<file path="src/rtl/tdm_deserializer8_if.sv">
// Serial-link and parallel-word signal bundle for tdm_deserializer8.
// The slave modport is the receiver side and the master modport is the driver side.
interface tdm_deserializer8_if;
  logic       iSer;
  logic       iSync;
  logic       iEn;
  logic [3:0] oSlot;
  logic       oBusy;
  logic [7:0] oData;
  logic       oValid;
  logic       oErr;

  modport slave  (input  iSer, iSync, iEn,
                  output oSlot, oBusy, oData, oValid, oErr);
  modport master (output iSer, iSync, iEn,
                  input  oSlot, oBusy, oData, oValid, oErr);
endinterface

</file>
<file path="src/rtl/tdm_deserializer8.sv">
// Framed TDM receiver: reassembles 8 serial slots into a word with a valid/err strobe.
// Define TDM_PARITY_EN to add a ninth, even-parity slot.
module tdm_deserializer8 (
  input  logic                 iClk,
  input  logic                 iRst,
  tdm_deserializer8_if.slave   bus
);

  typedef enum logic {IDLE = 1'b0, RECV = 1'b1} state_t;

`ifdef TDM_PARITY_EN
  localparam logic [3:0] LAST = 4'd8;
`else
  localparam logic [3:0] LAST = 4'd7;
`endif

  state_t     state, stateN;
  logic [3:0] slot, slotN;
  logic [7:0] shadow, shadowN;
  logic [7:0] data, dataN;
  logic       valid, validN;
  logic       err, errN;
  logic [7:0] word;
`ifdef TDM_PARITY_EN
  logic       parOk;
`endif

  always_ff @(posedge iClk) begin
    if (iRst) begin
      state  <= IDLE;
      slot   <= 4'd0;
      shadow <= 8'h00;
      data   <= 8'h00;
      valid  <= 1'b0;
      err    <= 1'b0;
    end else begin
      state  <= stateN;
      slot   <= slotN;
      shadow <= shadowN;
      data   <= dataN;
      valid  <= validN;
      err    <= errN;
    end
  end

  always_comb begin
    stateN  = state;
    slotN   = slot;
    shadowN = shadow;
    dataN   = data;
    validN  = 1'b0;
    errN    = 1'b0;
    // Shadow with the current bit merged in; only meaningful for data slots.
    word    = shadow;
    if (!slot[3]) word[slot[2:0]] = bus.iSer;
`ifdef TDM_PARITY_EN
    parOk   = ~(^shadow ^ bus.iSer);
`endif
    if (bus.iEn) begin
      case (state)
        IDLE: begin
          if (bus.iSync) begin
            shadowN[0] = bus.iSer;
            slotN      = 4'd1;
            stateN     = RECV;
          end
        end
        RECV: begin
          if (bus.iSync) begin
            // Resync: drop the partial word, current bit becomes slot 0.
            errN       = 1'b1;
            shadowN[0] = bus.iSer;
            slotN      = 4'd1;
          end else if (slot == LAST) begin
            stateN = IDLE;
            slotN  = 4'd0;
`ifdef TDM_PARITY_EN
            if (parOk) begin
              dataN  = shadow;
              validN = 1'b1;
            end else begin
              errN   = 1'b1;
            end
`else
            dataN  = word;
            validN = 1'b1;
`endif
          end else begin
            shadowN = word;
            slotN   = slot + 4'd1;
          end
        end
        default: ;
      endcase
    end
  end

  assign bus.oSlot  = slot;
  assign bus.oBusy  = (state == RECV);
  assign bus.oData  = data;
  assign bus.oValid = valid;
  assign bus.oErr   = err;

endmodule

</file>
<file path="src/flat_wrapper.sv">
// flat-port wrapper written by rule: the top's interface ports become plain ports
module tdm_deserializer8_flat 
  (iClk, iRst, bus_iSer, bus_iSync, bus_iEn, bus_oSlot, bus_oBusy, bus_oData, bus_oValid, bus_oErr);
  tdm_deserializer8_if bus_i ();
  input  logic iClk;
  input  logic iRst;
  input wire logic [$bits(bus_i.iSer)-1:0] bus_iSer;
  input wire logic [$bits(bus_i.iSync)-1:0] bus_iSync;
  input wire logic [$bits(bus_i.iEn)-1:0] bus_iEn;
  output wire logic [$bits(bus_i.oSlot)-1:0] bus_oSlot;
  output wire logic [$bits(bus_i.oBusy)-1:0] bus_oBusy;
  output wire logic [$bits(bus_i.oData)-1:0] bus_oData;
  output wire logic [$bits(bus_i.oValid)-1:0] bus_oValid;
  output wire logic [$bits(bus_i.oErr)-1:0] bus_oErr;
  assign bus_i.iSer = bus_iSer;
  assign bus_i.iSync = bus_iSync;
  assign bus_i.iEn = bus_iEn;
  assign bus_oSlot = bus_i.oSlot;
  assign bus_oBusy = bus_i.oBusy;
  assign bus_oData = bus_i.oData;
  assign bus_oValid = bus_i.oValid;
  assign bus_oErr = bus_i.oErr;
  tdm_deserializer8 u_core (.iClk(iClk), .iRst(iRst), .bus(bus_i));
endmodule
</file>
<file path="config.mk">
export PLATFORM = ihp-sg13g2
export DESIGN_NAME = tdm_deserializer8_flat
export DESIGN_NICKNAME = d
export VERILOG_FILES = /design/src/rtl/tdm_deserializer8_if.sv /design/src/rtl/tdm_deserializer8.sv /design/src/flat_wrapper.sv
export SDC_FILE = /design/constraint.sdc
export NUM_CORES = 1
export LEC_CHECK = 0
export BUFFER_PORTS_ARGS = -buffer_cell sg13g2_buf_2
export CAP_MARGIN = 15
export CORE_AREA = 20 20 95 98
export CTS_BUF_LIST = sg13g2_buf_4
export DETAILED_ROUTE_END_ITERATION = 16
export DIE_AREA = 0 0 115 118
export GPL_TIMING_DRIVEN = 1
export HOLD_SLACK_MARGIN = 0.03
export PLACE_DENSITY = 0.63
export SYNTH_ARGS = -nofsm -noshare
export SYNTH_HDL_FRONTEND = slang
export SYNTH_SLANG_ARGS = --single-unit
</file>
<file path="constraint.sdc">
create_clock -name iClk -period 2.1 [get_ports iClk]
set_clock_uncertainty 0.2 [all_clocks]
set_input_delay 0.21 -clock iClk [delete_from_list [all_inputs] [get_ports iClk]]
set_output_delay 0.21 -clock iClk [all_outputs]
set_load 0.01 [all_outputs]
</file>
### Word-level counts from Yosys, hierarchy flattened

Index checks and enable logic that the tools add are counted.

| word-level totals | value |
|---|---|
| flip-flop bits (word level) | 23 |
| latch bits | 0 |
| RAM bits | 0 |
| ROM bits | 0 |
| input port bits | 5 |
| output and inout port bits | 15 |
| logic and storage cells | 41 |
| memories | 0 |

| operators by class | value |
|---|---|
| add/sub/neg operators | 1 |
| $mul | 0 |
| divide/modulo/power cells | 0 |
| order comparisons | 2 |
| eq/ne operators | 3 |
| shifts and indexed selects | 0 |
| mux-type cells | 17 |
| bitwise gates (word level) | 4 |
| reductions and logical operators | 7 |

Operators by type and width:

| operator | number |
|---|---|
| 4-bit 2-to-1 mux | 3 |
| 8-bit bitwise mux | 1 |
| 1-bit 2-to-1 mux | 8 |
| 8-bit 2-to-1 mux | 1 |
| 4-bit one-hot mux with 2 select lines | 1 |
| 4-bit AND reduction | 2 |
| 4-bit by 1-bit adder with 4-bit output (second input constant) | 1 |
| 4-bit by 3-bit == test with 1-bit output (second input constant) | 1 |
| 3-bit by 4-bit < comparator with 1-bit output (second input constant) | 1 |
| 1-bit inverter | 4 |
| 1-bit one-hot mux with 2 select lines | 2 |
| 4-bit OR reduction | 1 |
| 1-bit demux with 3-bit select | 1 |
| 3-bit by 1-bit >= comparator with 1-bit output (second input constant) | 1 |
| 3-bit inequality test (second input constant) | 1 |
| 3-bit AND reduction | 1 |
| 3-bit OR reduction | 1 |
| 2-bit inequality test (second input constant) | 1 |
| 2-bit AND reduction | 1 |
| 1-bit logical AND | 1 |

### Logic depth before layout (Yosys ltp)

Gate-level depths: netlist (run 1).

| logic depth | value |
|---|---|
| word-level depth | 9 |
| gate-level depth with buffers | 7 |
| gate-level depth less buffers | 4 |

### Least setup slack after synthesis (run 1)

Ideal clock, no wire load.

| timing | value |
|---|---|
| path kind | input port to flip-flop |
| start | input bus_iSync |
| end | register u_core.data[0] (netlist: u_core.bus.oData[0]) |
| library setup time | 120 ps |
| arrival time | 878 ps |
| slack | 902 ps |
| cell stages on the path | 6 |
| path through | buf_8 > nand3b_1 > buf_4 > nor3_2 > mux2_1 > nor2_1 |

| on the way | value |
|---|---|
| cells in the longest elaborated chain, start to end | 2 |

Ends and longest elaborated chain:

| element | line | source |
|---|---|---|
| start: declaration | flat_wrapper.sv:8 | `input wire logic [$bits(bus_i.iSync)-1:0] bus_iSync;` |
| 1-bit inverter (no line) | -- |  |
| 4-bit AND reduction (no line) | -- |  |
| end signal: assignment | tdm_deserializer8.sv:40 | `data <= dataN;` |
| end: declaration | tdm_deserializer8.sv:20 | `logic [7:0] data, dataN;` |

No other way between the ends.
A chain may end at the register's enable or synchronous reset.

### Final worst setup path (run 1)

| timing | value |
|---|---|
| start | input bus_iEn |
| end | register u_core.data[0] (netlist: u_core.bus.oData[0]) |

| on the way | value |
|---|---|
| cells in the longest elaborated chain, start to end | 1 |

Ends and longest elaborated chain:

| element | line | source |
|---|---|---|
| start: declaration | flat_wrapper.sv:9 | `input wire logic [$bits(bus_i.iEn)-1:0] bus_iEn;` |
| 4-bit AND reduction (no line) | -- |  |

No other way between the ends.

==> summary.txt, run 1 <==
Detailed routing
  – Avg WL per Cell: 20.0 µm
  – Metal3 wire length: 1.63 mm
  – Wl on Metal2: 2.06 mm
  – DRT Pass-1 Iters: 4
  – Residual DRC: 0
  – DR vias: just under 1000
  – Vias per inst: roughly 5.3
  – WL Metal4: 38 µm
  – WL final: 3.73 mm
  – DRT iter0 DRCs: 82
  – Post-DRT Antenna Nets: 0

Global routing
  – Largest net degree at the start of global routing: 9
  – GRT Overall Usage: 4.13%
  – First-pass GRT wire length: between 6 and 7 mm
  – Vias in the first global route: approximately 1100
  – Initial antenna violation count: 0
  – Remaining global-route overflow: 0

Final layout
  – FF/Latch Area: approximately 1100 µm²
  – Most frequent cells in the layout: dfrbpq_1, tiehi, nor3_1
  – Syn-to-layout area delta: 17.9%
  – Fillers: 325
  – Layout Cells excl Fill: about 190
  – Area of the multi-input gates: 902 µm²
  – Final Cell Area: 2550 µm²
  – Final net count: around 190
  – Share of layout cells above drive strength 1: 15.6%
  – # diodes: 0

Floorplanning
  – Tapcells: 0
  – Top-level I/O count: 20
  – CORE AREA: between 5000 and 6000 µm²
  – Die area: 13600 µm²
  – Row cnt: 19
  – Height of the die: 118 µm
  – Initial Utilization: 40.5%
  – Die W: 115 µm

Yosys
  – Synthesis Warnings: 1
  – Distinct cells, synth: 26
  – Mapped Cells: approximately 140
  – Mux cell area share after synthesis: between 3 and 4%
  – Post-synthesis simple-gate area fraction: 26.9%
  – #FFs+latches synth: 22
  – Register area share after synthesis: 49.8%
  – Post-synthesis xor/xnor area fraction: 0%
  – Compound-Gate Fraction of Synth Area: between 10% and 20%
  – Largest family of logic cells by synthesized area: simple AND/OR/NAND/NOR gates
  – Synth Area per Inst: approximately 16 µm²
  – Syn Std Cell Area: 2160 µm²

STA
  – Final period util: 78.7%
  – RSZ-0062 raised after global routing: false
  – Tmin final: 1.65 ns
  – Worst slew margin: 88.6%
  – Worst hold-check slack: around 0.045 ns
  – Fmax: 605 MHz
  – Final setup fails: 0
  – Max-fanout violation count: 0
  – Final Hold Fails: 0
  – Slew Viols, Final: 0
  – Worst-margin pin slew: 0.286 ns
  – Fin Setup TNS: 0 ns

Clock network
  – H-Tree Level Count: 2
  – CTS Buf Count: 5
  – Clk buf depth: 2
  – Worst-Skew Late Latency: between 0.15 and 0.2 ns
  – Postcts setup bufs: 0
  – CTS Root Cell: buf_4
  – Clock Pin Slew Worst Setup and Hold Paths: 0.04 ns
  – TritonCTS clock tree: done
  – # clock sinks: 22

Critical path
  – Crit path DAT: 1.52 ns
  – CP Data Required Time: 1.97 ns
  – CP Class: in2reg
  – Worst Setup Start Kind: input port
  – Worst-path maximum fanout: 8
  – CP Capture Type: flop

Outcome
  – Outcome: finished clean

Flow run
  – MaxCap Viol Count: 0

Placement
  – Gpl congestion: ~0.46
  – Inst Count DP: 177
  – Final HPWL DP: 2.98 mm
  – PortBufs: 19
  – Cell Area, Placed: roughly 2400 µm²

Power and ir drop
  – Static leakage: 183 nW
  – Peak supply drop: 1740 µV
  – Pwr/cell area: 317 nW/µm²

Hold path
  – Hold Crit Class: in2reg
worst max-delay path, cell delays in order:
cell and delay, ns:
dlygate4sd3_1 0.36, buf_2 0.11, nand3b_1 0.26, nor3_2 0.29, mux2_1 0.23, nor2_1 0.06
where the power goes:
group	switching (mW)	internal (mW)
clock network	0.0950	0.0907
registers	0.00315	0.574
logic	0.0285	0.0175
layer usage:
layer   part of all wire (%)  global-route usage [%]
Metal2                    55                    10.1
Metal3                    44                    6.77
Metal4                   1.0                       0
Metal5                     0                       0
synthesized netlist by cell type:
library cell  instances  share of area, %
tiehi                 1              0.34
inv_1                12               3.0
buf_8                 1               1.1
nor2_1               16               5.4
mux2_1                3               2.5
a21o_1                2               1.2
mux2_2                1              0.92
a22oi_1               1              0.50
buf_2                 1              0.42
nor2b_1               3               1.3
buf_1                 1              0.34
nand3b_1              1              0.59
dfrbpq_1             22                50
nand2_1               9               3.0
and2_1                1              0.42
o21ai_1               6               2.5
and3_1                3               1.8
nor3_1               20               8.4
or3_2                 2               1.3
nor3_2                1              0.75
buf_4                 5               3.4
nand2b_1              1              0.42
nor4_1                5               2.5
nor2b_2               1              0.59
nand4_1               1              0.50
a21oi_1              17               7.1
cell type report:
type                    count  share of cell area [%]
flip-flops and latches     22                    42.2
multi-input cells          94                    35.3
repair buffers             29                    10.3
tie cells                  22                    6.26
clock buffers               5                    2.84
inverters                  12                    2.56
clock inverters             2                   0.427
through the flow:
step	setup WS (ns)	total power, mW	utilization [%]
2_1_floorplan	0.902	0.617	-
3_5_place_dp	0.647	0.628	45.6
5_1_grt	0.324	0.837	47.7
4_1_cts	0.469	0.817	47.7
3_3_place_gp	0.693	0.627	45.6
6_report	0.447	0.809	47.7
timing repair:
item                                   4_1_cts  5_1_grt
hold buffers                                 2        0
gates resized for setup                      0        0
endpoints found under the hold margin        4        0
cells by family after synthesis:
group                  count (synthesis)
DFF                                   22
buffers and inverters                 20
AOI/OAI and AO/OA                     26
other                                  1
and+or+nand+nor                       64
muxes                                  4
sequential cells by signal (all words and copies together), names as in the netlist:
| name | flops |
|---|---|
| u_core.shadow | 7 |
| u_core.bus.oErr | 1 |
| u_core.bus.oData | 8 |
| u_core.bus.oBusy | 1 |
| u_core.bus.oSlot | 4 |
| u_core.bus.oValid | 1 |
path summary, 6_finish.rpt:
kind	slack (ns)	start	end	cells past startpoint
worst max-delay path	0.45	bus_iEn	u_core.bus.oData[0]	6
worst min register to register	0.10	u_core.bus.oData[6]	u_core.bus.oData[6]	2
worst min-delay path	0.04	bus_iSer	u_core.shadow[6]	3
worst max register to register	0.65	u_core.bus.oBusy	u_core.bus.oData[0]	4
Power figures use the tool's default switching activity.
==> run 2: changes to the inputs <==
- PLACE_DENSITY: 0.63 -> 0.66
- clock period: 2.1 -> 1.4 ns (I/O delays scaled with it)
==> run 2 against run 1 <==
Effect of this change:
- register-to-register slack worse by 0.50 ns
- critical path type is now reg2reg
- highest routed layer unchanged
- worst setup slack worse by 0.30 ns
- largest cell class unchanged
- power up 50%
==> summary.txt, run 2 (same netlist as run 1, synthesis figures left out) <==
STA
  – Max-fanout violation count: 0
  – Worst slew margin: 90.2%
  – Fmax: 798 MHz
  – Final Hold Fails: 0
  – Final setup fails: 0
  – Fin Setup TNS: 0 ns
  – Worst-margin pin slew: 0.245 ns
  – RSZ-0062 raised after global routing: false
  – Worst hold-check slack: around 0.048 ns
  – Tmin final: 1.25 ns
  – Slew Viols, Final: 0
  – Final period util: 89.5%

Detailed routing
  – Residual DRC: 0
  – DRT Pass-1 Iters: 4
  – WL final: roughly 3.8 mm
  – DR vias: about 1100
  – Avg WL per Cell: 20.1 µm
  – Vias per inst: roughly 5.6
  – DRT iter0 DRCs: 119
  – Post-DRT Antenna Nets: 0

Floorplanning
  – Die area: 13600 µm²
  – Row cnt: 19
  – CORE AREA: approximately 5300 µm²
  – Height of the die: 118 µm
  – Die W: 115 µm
  – Initial Utilization: 40.5%
  – Top-level I/O count: 20
  – Tapcells: 0

Clock network
  – Hold buffers post-CTS: 4
  – # clock sinks: 22
  – CTS Root Cell: buf_4
  – Postcts setup bufs: 0
  – Clk buf depth: 2
  – Clock Pin Slew Worst Setup and Hold Paths: 0.05 ns
  – H-Tree Level Count: 2
  – TritonCTS clock tree: done
  – CTS Buf Count: 5
  – Gates resized, CTS repair: 0
  – Worst-Skew Late Latency: 0.19 ns

Final layout
  – Fillers: around 340
  – Most frequent cells in the layout: dfrbpq_1, tiehi, nor3_1
  – Share of layout cells above drive strength 1: 15.3%
  – Max reg flops: 8
  – FF/Latch Area: 1080 µm²
  – Area of the multi-input gates: 902 µm²
  – # diodes: 0
  – Layout Cells excl Fill: 190
  – Syn-to-layout area delta: 20.0%
  – Final net count: 195

Global routing
  – Largest net degree at the start of global routing: 9
  – GRT Overall Usage: 4.19%
  – Metal4 Use GR: 0%
  – Initial antenna violation count: 0
  – Vias in the first global route: roughly 1100
  – First-pass GRT wire length: 6.22 mm
  – GR Util Metal3: 6.69%
  – Remaining global-route overflow: 0
  – GR Layer Usage Metal2: approximately a tenth
  – GRT busiest layer: Metal2

Critical path
  – CP Class: reg2reg
  – Cell Chain, Critical Path: nand2b_1 > nor3_2 > buf_1 > nor2_1 > nor3_1
  – CP Capture Type: flop
  – Worst Setup Start Kind: flop
  – Worst-path maximum fanout: 8
  – Crit path DAT: 1.10 ns
  – CP max stage delay: 0.25 ns
  – CP max stage cell: dfrbpq_1
  – CP Data Required Time: 1.25 ns

Outcome
  – Outcome: finished clean

Power and ir drop
  – Pwr/cell area: roughly 470 nW/µm²
  – Static leakage: roughly 180 nW
  – Peak supply drop: 2630 µV

Hold path
  – Hold Crit Class: in2reg

Placement
  – Final HPWL DP: 3.00 mm
  – PortBufs: 19
  – Gpl congestion: 0.459
  – Inst Count DP: 179

Flow run
  – MaxCap Viol Count: 0
-- run 2: worst paths after layout --
kind | from | end | slack, ns | depth (start not counted)
hold / removal | bus_iEn | u_core.bus.oBusy | 0.05 | 3
setup reg to reg | u_core.bus.oSlot[3] | u_core.bus.oData[5] | 0.15 | 5
setup / recovery | u_core.bus.oSlot[3] | u_core.bus.oData[5] | 0.15 | 5
hold reg to reg | u_core.bus.oData[6] | u_core.bus.oData[6] | 0.10 | 2
-- run 2: metrics by stage --
step | setup slack [ns] | util, % | power [mW] | instance area (µm²)
after floorplan | 0.220 | - | 0.926 | 2320
after global placement | 0.130 | 45.8 | 0.941 | 2450
after detailed placement | 0.103 | 45.8 | 0.942 | 2450
after CTS | 0.153 | 48.6 | 1.23 | 2600
after global routing | 0.0421 | 48.6 | 1.26 | 2600
final | 0.148 | 48.6 | 1.22 | 2600
-- run 2: layout make-up --
type,instances,share of cell area (%)
clock inverter,2,0.419
multi-input combinational,94,34.7
tie,22,6.15
clock buffer,5,2.79
inverter,12,2.51
timing repair buffer,33,11.9
sequential,22,41.5
-- run 2: worst max-delay path, delay by kind of cell, from the launching register on --
kind          cells  cell delay [ns]
simple gates      4             0.49
flops             1             0.25
buf+inv           1             0.17
-- run 2: report_power, final --
part	total (mW)	switching, mW	internal, mW
combinational	0.0736	0.0435	0.0300
sequential	0.866	0.00492	0.861
clock	0.278	0.142	0.136
total	1.22	0.190	1.03
-- run 2: layer usage --
metal   wire (µm)  share of wire (%)
Metal2       2070                 54
Metal3       1620                 42
Metal4        132                3.5
Metal5          0                  0
==> run 3: changes to the inputs <==
--- a/config.mk
+++ b/config.mk
@@ -9,6 +9,6 @@
 export CAP_MARGIN = 15
-export CORE_AREA = 20 20 95 98
+export CORE_AREA = 30 30 105 108
 export CTS_BUF_LIST = sg13g2_buf_4
 export DETAILED_ROUTE_END_ITERATION = 16
-export DIE_AREA = 0 0 115 118
+export DIE_AREA = 0 0 135 138
 export GPL_TIMING_DRIVEN = 1
--- a/constraint.sdc
+++ b/constraint.sdc
@@ -4,2 +4,2 @@
 set_output_delay 0.14 -clock iClk [all_outputs]
-set_load 0.01 [all_outputs]
+set_load 0.1 [all_outputs]
==> run 3 against run 2 <==
Effect of this change:
- clock power hardly changed
- sequential share of layout area rose by 0.076 points
- combinational power grew 18%
- clock-buffer cell count did not move
- global-route usage decreased by 1.2 points
- critical path depth rose by 1
- final cell count increased by 0.53%
- maximum frequency decreased by 3.1%
- register-to-register slack worse by 0.02 ns
- critical path type is now in2reg
==> summary.txt, run 3 (same netlist as run 1, synthesis figures left out) <==
Outcome
  – Outcome: finished clean

Clock network
  – # clock sinks: 22
  – CTS Root Cell: buf_4
  – Worst-Skew Late Latency: around 0.19 ns
  – TritonCTS clock tree: done
  – Clk buf depth: 2
  – Clock Pin Slew Worst Setup and Hold Paths: 0.04 ns
  – H-Tree Level Count: 2
  – CTS Buf Count: 5
  – Gates resized, CTS repair: 0

Power and ir drop
  – Peak supply drop: 2190 µV
  – Pwr Total: about 1.2 mW
  – Pwr/cell area: 472 nW/µm²
  – Static leakage: 193 nW

Critical path
  – R2r worst-path depth: 5
  – CP Class: in2reg
  – CP max stage cell: dlygate4sd3_1
  – Worst Setup Start Kind: input port
  – CP Data Required Time: 1.26 ns
  – Cell Chain, Critical Path: dlygate4sd3_1 > buf_2 > inv_1 > nor4_1 > nor3_1 > nor3_1
  – CP max stage delay: 0.35 ns
  – Reg-to-Reg End: u_core.bus.oData[2]
  – Crit path DAT: 1.15 ns
  – CP Capture Type: flop
  – Reg2reg start: u_core.bus.oBusy
  – R2r setup slk: 0.13 ns
  – Worst-path maximum fanout: 6
  – Crit path to: u_core.bus.oData[3]
  – Crit-path most repeated cell: nor3_1
  – Crit path launch: bus_iSer

Global routing
  – Vias in the first global route: roughly 1100
  – GRT Overall Usage: under 10%
  – Initial antenna violation count: 0
  – Largest net degree at the start of global routing: 9
  – Remaining global-route overflow: 0
  – First-pass GRT wire length: 6.23 mm

Detailed routing
  – DRT iter0 DRCs: between 50 and 60
  – Residual DRC: 0
  – Post-DRT Antenna Nets: 0
  – DRT Pass-1 Iters: 4
  – Vias per inst: 5.43
  – WL final: 3.90 mm
  – Avg WL per Cell: 20.4 µm
  – DR vias: between 1000 and 1500

STA
  – Tmin final: around 1.3 ns
  – Max-fanout violation count: 0
  – Slew Viols, Final: 0
  – Final period util: 92.4%
  – Final setup fails: 0
  – Final WS setup: 0.107 ns
  – Final Hold Fails: 0
  – RSZ-0062 raised after global routing: false
  – Worst slew margin: 89.1%
  – Fmax: 773 MHz
  – Worst-margin pin slew: approximately 0.27 ns

Final layout
  – Most frequent cells in the layout: tiehi, nor3_1, buf_2
  – Share of layout cells above drive strength 1: 17.3%
  – Max reg flops: 8
  – Final net count: just under 200
  – Syn-to-layout area delta: 20.6%
  – Most common cell after layout, fill and taps aside: tiehi
  – # diodes: 0

Flow run
  – MaxCap Viol Count: 0

Placement
  – PortBufs: 19
  – Final HPWL DP: 3.11 mm
  – Pre-CTS WS: 0.134 ns
  – Gpl congestion: 0.461

Floorplanning
  – CORE AREA: between 5000 and 6000 µm²
  – Initial Utilization: 38.5%
  – Height of the die: 138 µm
  – Row cnt: 20
  – Tapcells: 0
  – Die W: 135 µm
  – Die area: 18600 µm²
  – Top-level I/O count: 20

Hold path
  – Hold Crit Class: in2reg
  – Hold path cells: 3
==> run 3: changes by cell type in the layout (fill, tap and decap cells not counted) <==
cell / before / now
dfrbpq_1: 22 / 18
dfrbpq_2: 0 / 4
inv_1: 14 / 15
==> run 3: metal layers <==
layer | vias up | routed length (µm) | track usage [%] | share of wire (%)
Metal1 | 570 | - | - | -
Metal2 | 454 | 2300 | 7.99 | 59
Metal3 | 13 | 1510 | 4.24 | 39
Metal4 | 0 | 85 | 0 | 2.2
Metal5 | - | 0 | 0 | 0
==> run 3: how the worst min path moves through the flow <==
stage | start | slack [ns] | endpoint
6_report | bus_iEn | 0.06 | u_core.bus.oBusy
3_5_place_dp | u_core.bus.oData[6] | 0.09 | u_core.bus.oData[6]
5_1_grt | bus_iEn | 0.07 | u_core.bus.oBusy
4_1_cts | bus_iEn | 0.05 | u_core.bus.oBusy
2_1_floorplan | bus_iEn | 0.01 | u_core.bus.oSlot[3]
3_3_place_gp | u_core.bus.oData[7] | 0.1 | u_core.bus.oData[7]
==> run 3: per-stage QoR <==
step	std cells	utilization (%)	cell area [µm²]	hold WS [ns]	setup TNS, ns
floorplan	158	-	2320	0.0111	-0.00167
global placement	179	43.7	2460	0.0952	0
detailed placement	179	43.7	2460	0.0931	0
CTS	191	46.4	2610	0.0537	0
global route	191	46.4	2610	0.0693	0
finish	191	46.4	2610	0.0631	0
==> run 3: final cells by class <==
| type | instances | area [µm²] |
|---|---|---|
| tie cells | 22 | 160 |
| repair buffers | 33 | 310 |
| multi-input cells | 94 | 902 |
| clock inverters | 3 | 16.3 |
| inverters | 12 | 65.3 |
| fillers | 365 | 3010 |
| flip-flops and latches | 22 | 1090 |
| clock buffers | 5 | 72.6 |
==> run 3: power by group <==
group	switching [mW]	internal [mW]
Sequential	0.00668	0.863
Clock	0.137	0.138
Combinational	0.0573	0.0299
==> run 3: repair_timing <==
| item | 4_1_cts | 5_1_grt |
|---|---|---|
| hold endpoints to repair | 8 | 0 |
| setup buffers | 0 | 0 |
| hold buffers | 4 | 0 |
==> run 3: critical path: cells and delay by family <==
family / cells / cell delay, ns
buf+inv: 3 / 0.56
simple gates: 3 / 0.46
